$ cat src/rtl/weight_loader.sv
// rtl/weight_loader.sv - streams kernel weights into ROM_NUM banks, kernel k to bank k mod ROM_NUM
module weight_loader #(
    parameter int DW          = 8,
    parameter int ROM_NUM     = 4,
    parameter int ABS_ADDR_DW = 16
) (
    input  logic                   clk,
    input  logic                   rst_n,
    input  logic                   start,
    input  logic [15:0]            KERNEL_NUM,
    input  logic [15:0]            kernel_elem,
    input  logic [DW-1:0]          in_data,
    input  logic                   in_valid,
    output logic                   in_ready,
    output logic [ROM_NUM-1:0]     wr_en,
    output logic [ABS_ADDR_DW-1:0] wr_addr,
    output logic [DW-1:0]          wr_data,
    output logic                   busy,
    output logic                   done
);
    localparam int BW = (ROM_NUM > 1) ? $clog2(ROM_NUM) : 1;

    typedef enum logic [1:0] {IDLE, LOAD, DONE} state_t;

    state_t                 state;
    logic [15:0]            kern_num_q;
    logic [15:0]            elem_num_q;
    logic [15:0]            elem_cnt;
    logic [15:0]            kern_cnt;
    logic [BW-1:0]          bank_cnt;
    logic [ABS_ADDR_DW-1:0] base_addr;
    logic                   accept;
    logic                   last_elem;
    logic                   last_kern;
    logic                   last_bank;

    assign in_ready  = (state == LOAD);
    assign busy      = (state == LOAD) || (state == DONE);
    assign done      = (state == DONE);
    assign accept    = in_valid && in_ready;
    assign last_elem = (elem_cnt == elem_num_q - 16'd1);
    assign last_kern = (kern_cnt == kern_num_q - 16'd1);
    assign last_bank = (bank_cnt == BW'(ROM_NUM - 1));

    always_ff @(posedge clk or negedge rst_n) begin
        if (!rst_n) begin
            state      <= IDLE;
            kern_num_q <= '0;
            elem_num_q <= '0;
            elem_cnt   <= '0;
            kern_cnt   <= '0;
            bank_cnt   <= '0;
            base_addr  <= '0;
            wr_en      <= '0;
            wr_addr    <= '0;
            wr_data    <= '0;
        end else begin
            wr_en <= '0;
            case (state)
                IDLE: begin
                    if (start) begin
                        if (KERNEL_NUM == 16'd0 || kernel_elem == 16'd0) begin
                            state <= DONE;
                        end else begin
                            kern_num_q <= KERNEL_NUM;
                            elem_num_q <= kernel_elem;
                            elem_cnt   <= '0;
                            kern_cnt   <= '0;
                            bank_cnt   <= '0;
                            base_addr  <= '0;
                            state      <= LOAD;
                        end
                    end
                end
                LOAD: begin
                    if (accept) begin
                        wr_en   <= ROM_NUM'(1) << bank_cnt;
                        wr_addr <= base_addr + ABS_ADDR_DW'(elem_cnt);
                        wr_data <= in_data;
                        if (last_elem) begin
                            // Kernel finished: move to next bank; a full bank row advances the base.
                            elem_cnt <= '0;
                            kern_cnt <= kern_cnt + 16'd1;
                            if (last_bank) begin
                                bank_cnt  <= '0;
                                base_addr <= base_addr + ABS_ADDR_DW'(elem_num_q);
                            end else begin
                                bank_cnt <= bank_cnt + BW'(1);
                            end
                            if (last_kern) state <= DONE;
                        end else begin
                            elem_cnt <= elem_cnt + 16'd1;
                        end
                    end
                end
                DONE:    state <= IDLE;
                default: state <= IDLE;
            endcase
        end
    end
endmodule

$ cat config.mk
export PLATFORM = ihp-sg13g2
export DESIGN_NAME = weight_loader
export DESIGN_NICKNAME = d
export VERILOG_FILES = /design/src/rtl/weight_loader.sv
export SDC_FILE = /design/constraint.sdc
export NUM_CORES = 1
export LEC_CHECK = 0
export BUFFER_PORTS_ARGS = -buffer_cell sg13g2_buf_2
export CAP_MARGIN = 25
export CORE_MARGIN = 20
export CORE_UTILIZATION = 40
export CTS_BUF_LIST = sg13g2_buf_16
export CTS_CLUSTER_SIZE = 4
export DETAILED_ROUTE_END_ITERATION = 8
export SYNTH_ARGS = -nofsm -noshare
export SYNTH_HDL_FRONTEND = slang
export SYNTH_SLANG_ARGS = --single-unit
$ cat constraint.sdc
create_clock -name clk -period 2.3 [get_ports clk]
set_clock_uncertainty 0.15 [all_clocks]
set_input_delay 0.69 -clock clk [delete_from_list [all_inputs] [get_ports clk]]
set_output_delay 0.69 -clock clk [all_outputs]
set_load 0.005 [all_outputs]
; ---- Yosys cells after proc, flatten, opt, wreduce, memory -nomap -nowiden
; Index checks and enable logic that the tools add are counted.
[op_classes]
addsub = 7
n_eq_ne = 11
shift = 1
n_reduce_logical = 13
bitwise = 1
mux = 26
[op_table]
columns = operator, count
row1 = 2-to-1 mux 16 bit, 9
row2 = one-hot mux 16 bit (2 select lines), 3
row3 = "adder 16 x 1 -> 16 bit, second input constant", 2
row4 = adder 16 bit, 2
row5 = == test 16 bit, 2
row6 = zero test 16 bit, 2
row7 = "subtractor 16 x 1 -> 16 bit, second input constant", 2
row8 = 2-to-1 mux 2 bit, 10
row9 = 2-to-1 mux 4 bit, 2
row10 = "inequality test 2 x 1 -> 1 bit, second input constant", 4
row11 = one-hot mux 2 bit (2 select lines), 2
row12 = AND reduction 4 bit, 2
row13 = AND reduction 6 bit, 1
row14 = AND reduction 5 bit, 1
row15 = "== test 2 bit, second input constant", 2
row16 = "inequality test 2 bit, second input constant", 2
row17 = "left shift 1 x 2 -> 4 bit, first input constant", 1
row18 = AND reduction 3 bit, 1
row19 = "adder 2 x 1 -> 2 bit, second input constant", 1
row20 = "== test 2 x 1 -> 1 bit, second input constant", 1
row21 = zero test 2 bit, 1
row22 = logical OR 1 bit, 2
row23 = AND reduction 2 bit, 1
row24 = nonzero test 2 bit, 1
row25 = other kinds (2), 2
[word_totals]
elab_cells = 69
register_bits = 112

; ---- Depth between registers and ports, before layout
; Gate-level depths: netlist of the first run.
[logic_depth]
ltp_word = 6
ltp_mapped = 16

; ---- Worst setup path after synthesis of the first run
; OpenSTA, ideal clock, no wires.
[synth_timing]
path_kind = reg-to-reg
start = register elem_num_q[1]
end = register kern_cnt[14]
required_time_ns = 2.032
setup_time_ns = 0.118
stages_incl_launch_ff = 16
slack_ns = -0.016
arrival_ns = 2.047
path_cell_list = dfrbpq_1 > buf_16 > nor4_2 > nand4_1 > o21ai_1 > a21o_1 > nand2_1 > nor4_1 > a21o_2 > and2_2 > buf_8 > and2_1 > buf_8 > and4_2 > xor2_1 > and2_1
[synth_between]
elab_chain_cells = 4
[synth_lines]
columns = item, line
row1 = "start, declared", 27  ; logic [15:0] elem_num_q;
row2 = "start signal, assigned", 66  ; elem_num_q <= kernel_elem;
row3 = subtractor 16 x 1 -> 16 bit, 41  ; assign last_elem = (elem_cnt == elem_num_q - 16'd1);
row4 = == test 16 bit, 41
row5 = inequality test 2 x 1 -> 1 bit (no source line), n/a
row6 = AND reduction 5 bit (no source line), n/a
row7 = "end signal, assigned", 83  ; kern_cnt <= kern_cnt + 16'd1;
row8 = "end, declared", 29  ; logic [15:0] kern_cnt;
; No other way between the ends.
; A chain may end at the register's enable or synchronous reset.

; ---- Final worst setup path of the first run
[layout_timing]
start = register elem_num_q[0]
end = register base_addr[11]
[layout_between]
elab_chain_cells = 5
elab_cells_between_ends = 9
classes_between = add/sub: 2 / eq/ne: 2 / mux: 4 / reduce/logical: 1
[layout_lines]
columns = item, line
row1 = "parallel branches: the longest is 5 deep, another holds subtractor 16 x 1 -> 16 bit", n/a
row2 = "end signal, assigned", 86  ; base_addr <= base_addr + ABS_ADDR_DW'(elem_num_q);
row3 = "end, declared", 31  ; logic [ABS_ADDR_DW-1:0] base_addr;
; Parallel ways; which one is timed is not known. The select of a mux whose other input is x is not followed.

==> flow_metrics.py, run 1 <==
metrics = {
    "status": {
        "outcome": "finished with violations",
        "violations": "max-fanout violations, negative setup slack",
    },
    "drt": {
        "antenna_left": 0,
        "metal3_wirelength_mm": 11.6,
        "drtIter0Drc": 266,
        "wl_per_cell_um": 23.1,
        "drc": 0,
        "drt_wl_total_mm": 25.8,
        "metal4_length_um": 382,
        "num_vias": 6435,
        "drtPass1Iterations": 4,
        "drt-metal2-wl_mm": 13.8,
        "via_per_inst": 5.77,
    },
    "timing": {
        "slew_headroom_pct": 86.9,
        "hold_viol": 0,
        "min_period_ps": 2430,
        "worst_slack_ps": -131,
        "setup_violations": 42,
        "drv_fanout": 1,
        "slew_violations": 0,
        "clock.fmax_ghz": 0.411,
        "worstMarginPinSlew_ps": 329,
        "finalCritPeriodShare_pct": 106,
        "holdWs_ps": 128,
        "rsz0062_at_grt": "yes",
    },
    "setup_path": {
        "arrival_ps": 2370,
        "worst_setup_path_end_kind": "flop",
        "startpoint_type": "flop",
        "path_max_fanout": 6,
        "crit_type": "reg2reg",
        "required_ps": 2240,
    },
    "grt": {
        "first_global_vias": 6440,
        "antenna_found_initial": 0,
        "grt_pass1_wl_mm": 40.1,
        "grt_max_degree": 17,
        "grt_remaining_overflow": 0,
        "grt.total_usage_pct": 6.72,
    },
    "hold_path": {
        "hp-class": "reg2reg",
    },
    "synthesis": {
        "synth_seq_cells": 112,
        "synth_flop_cell": "dfrbpq_1",
        "synth_cell_types": 43,
        "syn_nets": 921,
        "yosysWarnings": 1,
        "syn_inst": 877,
        "synth.avg_cell_area_um2": 15.5,
        "syn_area_um2": 13600,
        "seq_area_frac_synth_pct": 40.5,
    },
    "floorplanning": {
        "ios": 75,
        "tap_cells": 0,
        "rows": 47,
        "floorplan.initialDensity_pct": 41.5,
        "die_area_um2": 50200,
        "fp.dieH_um": 224,
        "die_w_um": 224,
        "coreArea_um2": 32700,
    },
    "clocking": {
        "insertion_delay_ps": 230,
        "path_clk_slew_ps": 30,
        "cts_sinks": 112,
        "tritoncts": "built",
        "hold_buffers": 0,
        "clock_path_buffers": 2,
        "cts_max_level": 4,
        "ctsRootBufferMaster": "buf_16",
        "cts_buffers": 17,
    },
    "placed_design": {
        "gp_congestion": 0.544,
        "portBuffers": 74,
        "hpwl_mm": 20.0,
        "place_area_um2": 14600,
    },
    "finish": {
        "nets": 1161,
        "utilization_pct": 49.4,
        "drive_gt1_share_pct": 18.1,
        "syn_to_final_growth_pct": 19.1,
        "mostFrequentLayoutCells": "183 x buf_1, 108 x o21ai_1, 107 x dfrbpq_1, 103 x buf_2, 80 x nand2_1",
        "layout_commonest_cell": "buf_1",
        "nFillCells": 1928,
        "antenna_cells": 0,
        "design_area_um2": 16100,
    },
    "power": {
        "power_mw": 7.99,
        "cellLeakagePower_nw": 1120,
        "powerDensity_nw_per_um2": 495,
        "vdd_drop_max_mv": 6.99,
    },
    "job": {
        "maxCapViolCount": 0,
    },
}
## cell usage after synthesis, types with 2 or more instances
cell type | n | share of area [%]
nor2_1 | 75 | 4.0
nand3b_1 | 6 | 0.56
inv_1 | 26 | 1.0
dfrbpq_1 | 112 | 40
nand4_1 | 15 | 1.2
nand2_2 | 11 | 0.88
nand2b_1 | 21 | 1.4
xor2_1 | 28 | 3.0
o21ai_1 | 108 | 7.2
nand2_1 | 82 | 4.4
nor2b_1 | 11 | 0.74
buf_1 | 43 | 2.3
nor4_1 | 24 | 1.9
buf_2 | 12 | 0.80
nor4_2 | 4 | 0.64
and2_1 | 14 | 0.94
nor3_1 | 27 | 1.8
a221oi_1 | 4 | 0.43
xnor2_1 | 56 | 6.0
buf_4 | 8 | 0.86
a21o_1 | 19 | 1.8
nor3_2 | 2 | 0.24
a22oi_1 | 11 | 0.88
inv_2 | 2 | 0.11
or2_1 | 13 | 0.87
a21oi_1 | 33 | 2.2
or3_1 | 4 | 0.37
nand3_1 | 27 | 1.8
buf_8 | 20 | 3.5
and3_1 | 5 | 0.47
mux2_1 | 42 | 5.6
## sequential cells by signal, indices dropped and copies added (netlist names)
name / cells
base_addr: 16
elem_cnt: 16
elem_num_q: 16
kern_cnt: 16
kern_num_q: 16
wr_addr: 16
wr_data: 8
wr_en: 4
bank_cnt: 2
state: 2
## worst paths after layout
check / startpoint / endpoint / slack, ps / depth (start not counted)
worst min-delay path: wr_addr[9]$_DFFE_PN0P_ / wr_addr[9]$_DFFE_PN0P_ / 130 / 2
worst min register to register: wr_addr[9]$_DFFE_PN0P_ / wr_addr[9]$_DFFE_PN0P_ / 130 / 2
worst max-delay path: elem_num_q[0]$_DFFE_PN0P_ / base_addr[11]$_DFFE_PN0P_ / -130 / 16
min in group asynchronous: rst_n / wr_en[3]$_DFF_PN0_ / 580 / 1
max in group asynchronous: rst_n / kern_num_q[3]$_DFFE_PN0P_ / 890 / 4
worst max register to register: elem_num_q[0]$_DFFE_PN0P_ / base_addr[11]$_DFFE_PN0P_ / -130 / 16
## final cells by class
class	instances	area, µm²	area share [%]
flip-flops and latches	112	5500	34.0
inverters	29	167	1.03
multi-input cells	651	7010	43.4
repair buffers	306	2700	16.7
clock buffers	17	771	4.78
## cells by family (layout without fill, tap and decap cells)
| logic type | after synthesis | in the layout | synth area share [%] |
|---|---|---|---|
| and+or+nand+nor | 348 | 348 | 23.0 |
| AOI/OAI and AO/OA | 176 | 176 | 12.6 |
| buffers and inverters | 114 | 352 | 9.12 |
| DFF | 112 | 112 | 40.5 |
| xor gates and xnor gates | 84 | 84 | 9.00 |
| muxes | 43 | 43 | 5.77 |
## repair_timing
action	CTS	global route
setup endpoints to repair	40	53
resized for setup	13	46
cloned	0	0
setup buffers	20	34
pin swaps	11	35
## worst max-delay path: stages (launching register included)
cell	delay (ps)
dfrbpq_2	190
buf_1	70
or4_2	260
and2_1	110
nor4_2	130
a21o_1	130
nand4_1	170
nor4_2	220
a21o_2	170
and2_2	120
buf_1	70
nand4_1	110
buf_4	130
buf_8	80
nor2_2	60
o21ai_1	90
o21ai_1	50
## routing by layer
metal | part of all wire [%] | GRT usage (%) | up-vias
Metal1 | - | - | 3534
Metal2 | 53 | 16.0 | 2813
Metal3 | 45 | 11.3 | 88
Metal4 | 1.5 | 0.0174 | 0
Metal5 | 0 | 0 | -
## power breakdown
group	switching [mW]	total, mW	internal [mW]
combinational	1.33	2.65	1.32
clock	0.535	1.60	1.07
sequential	0.331	3.74	3.40
## through the flow
step / instances / TNS, ps / worst slack, ps
floorplan: 877 / -15.5 / -15.5
global placement: 1051 / -3500 / -146
detailed placement: 1051 / -5830 / -209
CTS: 1088 / -22.2 / -20.2
global route: 1115 / -10390 / -324
finish: 1115 / -2770 / -131
Power figures use the tool's default switching activity.
==> inputs of run 2 (changes only) <==
Settings changed: PLACE_DENSITY set to 0.68.
==> run 2 against run 1 <==
The flow still finishes with violations (max-fanout violations, negative setup slack). Clock power barely moved. Count of clock-buffer cells in the layout did not move. Worst setup slack improved by 100 ps. Sequential cell count did not move. Final cell count fell by 5.9%. Hold slack improved by 0.73 ps. Routed wire length fell by 5.0%. Maximum frequency rose by 4.3%. Register-to-register slack improved by 100 ps. Power fell by 0.95%. Combinational power fell by 3%. Critical endpoint is now elem_cnt[9]$_DFFE_PN0P_.
==> flow_metrics.py, run 2 (synthesis gave the netlist of run 1 again) <==
metrics = {
    "status": {
        "outcome": "finished with violations",
        "violations": "max-fanout violations, negative setup slack",
    },
    "finish": {
        "drive_gt1_share_pct": 18.1,
        "layout_commonest_cell": "buf_1",
        "mostFrequentLayoutCells": "128 x buf_1, 108 x o21ai_1, 104 x dfrbpq_1, 95 x buf_2, 81 x nand2_1",
        "nFillCells": 1928,
        "syn_to_final_growth_pct": 15.3,
        "antenna_cells": 0,
        "nets": 1095,
    },
    "clocking": {
        "cts_sinks": 112,
        "clock_path_buffers": 2,
        "hold_buffers": 0,
        "ctsRootBufferMaster": "buf_16",
        "cts_buffers": 17,
        "insertion_delay_ps": 220,
        "path_clk_slew_ps": 30,
        "tritoncts": "built",
        "cts_max_level": 4,
    },
    "placed_design": {
        "portBuffers": 74,
        "detailedPlace.worstSlack_ps": -113,
        "gp_congestion": 0.539,
        "hpwl_mm": 19.3,
    },
    "power": {
        "powerDensity_nw_per_um2": 506,
        "vdd_drop_max_mv": 10.7,
        "cellLeakagePower_nw": 1160,
    },
    "hold_path": {
        "hp-class": "reg2reg",
    },
    "grt": {
        "first_global_vias": 6151,
        "antenna_found_initial": 0,
        "grt_pass1_wl_mm": 38.6,
        "grt.total_usage_pct": 6.48,
        "grt_remaining_overflow": 0,
        "grt_max_degree": 17,
    },
    "timing": {
        "slew_headroom_pct": 90.2,
        "setup_violations": 4,
        "finalCritPeriodShare_pct": 101,
        "worst_slack_ps": -31.0,
        "slew_violations": 0,
        "holdWs_ps": 128,
        "hold_viol": 0,
        "drv_fanout": 1,
        "min_period_ps": 2330,
        "worstMarginPinSlew_ps": 246,
        "rsz0062_at_grt": "yes",
        "clock.fmax_ghz": 0.429,
    },
    "setup_path": {
        "crit_type": "reg2reg",
        "startpoint_type": "flop",
        "path_max_fanout": 5,
        "arrival_ps": 2270,
        "rrSetupSlack_ps": -30,
        "required_ps": 2240,
        "worst_setup_path_end_kind": "flop",
    },
    "drt": {
        "drc": 0,
        "num_vias": 6171,
        "via_per_inst": 5.88,
        "drt_wl_total_mm": 24.5,
        "drtPass1Iterations": 4,
        "metal4_length_um": 308,
        "drtIter0Drc": 286,
        "antenna_left": 0,
        "metal3_wirelength_mm": 11.0,
        "drt-metal2-wl_mm": 13.2,
        "wl_per_cell_um": 23.3,
    },
    "floorplanning": {
        "die_w_um": 224,
        "rows": 47,
        "floorplan.initialDensity_pct": 41.5,
        "ios": 75,
        "die_area_um2": 50200,
        "coreArea_um2": 32700,
        "tap_cells": 0,
        "fp.dieH_um": 224,
    },
    "job": {
        "maxCapViolCount": 0,
    },
}
run 2: final timing paths:
| check | start | end | cells after the start |
|---|---|---|---|
| worst max-delay path | elem_num_q[2]$_DFFE_PN0P_ | elem_cnt[9]$_DFFE_PN0P_ | 18 |
| worst min-delay path | wr_addr[12]$_DFFE_PN0P_ | wr_addr[12]$_DFFE_PN0P_ | 2 |
| worst max register to register | elem_num_q[2]$_DFFE_PN0P_ | elem_cnt[9]$_DFFE_PN0P_ | 18 |
| worst min register to register | wr_addr[12]$_DFFE_PN0P_ | wr_addr[12]$_DFFE_PN0P_ | 2 |
| max in group asynchronous | rst_n | wr_addr[3]$_DFFE_PN0P_ | 3 |
| min in group asynchronous | rst_n | kern_num_q[0]$_DFFE_PN0P_ | 1 |
run 2: per-stage QoR:
| stage | power [mW] | setup TNS, ps | cell area (µm²) | std cells | utilization, % |
|---|---|---|---|---|---|
| after floorplan | 5.66 | -15.5 | 13600 | 877 | - |
| after global placement | 6.01 | -857 | 14400 | 1014 | 44.0 |
| after detailed placement | 6.07 | -1580 | 14400 | 1014 | 44.0 |
| after CTS | 7.72 | 0 | 15200 | 1034 | 46.4 |
| after global routing | 8.36 | -4690 | 15600 | 1049 | 47.8 |
| final | 7.91 | -42.8 | 15600 | 1049 | 47.8 |
run 2: timing repair:
item	CTS	global route
endpoints found under the setup margin	28	47
setup buffers	3	15
pin swaps	4	26
gates cloned	0	0
gates resized for setup	3	49
run 2: final cells by class:
type,instances,area [µm²],share of cell area (%)
clock buffer,17,771,4.94
inverter,29,167,1.07
multi-input combinational,651,6990,44.7
sequential,112,5500,35.2
timing repair buffer,240,2200,14.1
run 2: where the power goes:
| group | internal (mW) | total, mW | switching, mW |
|---|---|---|---|
| Sequential | 3.41 | 3.75 | 0.344 |
| Clock | 1.07 | 1.60 | 0.536 |
| Combinational | 1.29 | 2.56 | 1.26 |
run 2: critical path, stage by stage (launching register included):
cell and delay [ps]:
dfrbpq_2 190, nor4_2 170, nand4_1 120, buf_4 110
nor4_2 140, buf_2 120, buf_2 80, a21oi_2 50
o21ai_1 100, o21ai_1 100, a21o_2 170, buf_2 90
buf_8 70, nand2b_2 100, buf_8 90, buf_8 80
o21ai_1 110, nand2_1 100, o21ai_1 50
run 2: layer usage:
metal   vias up  GRT usage, %  share of wire [%]
Metal5        -             0                  0
Metal4        0        0.0174                1.3
Metal3       80          10.8                 45
Metal2     2690          15.7                 54
Metal1     3401             -                  -
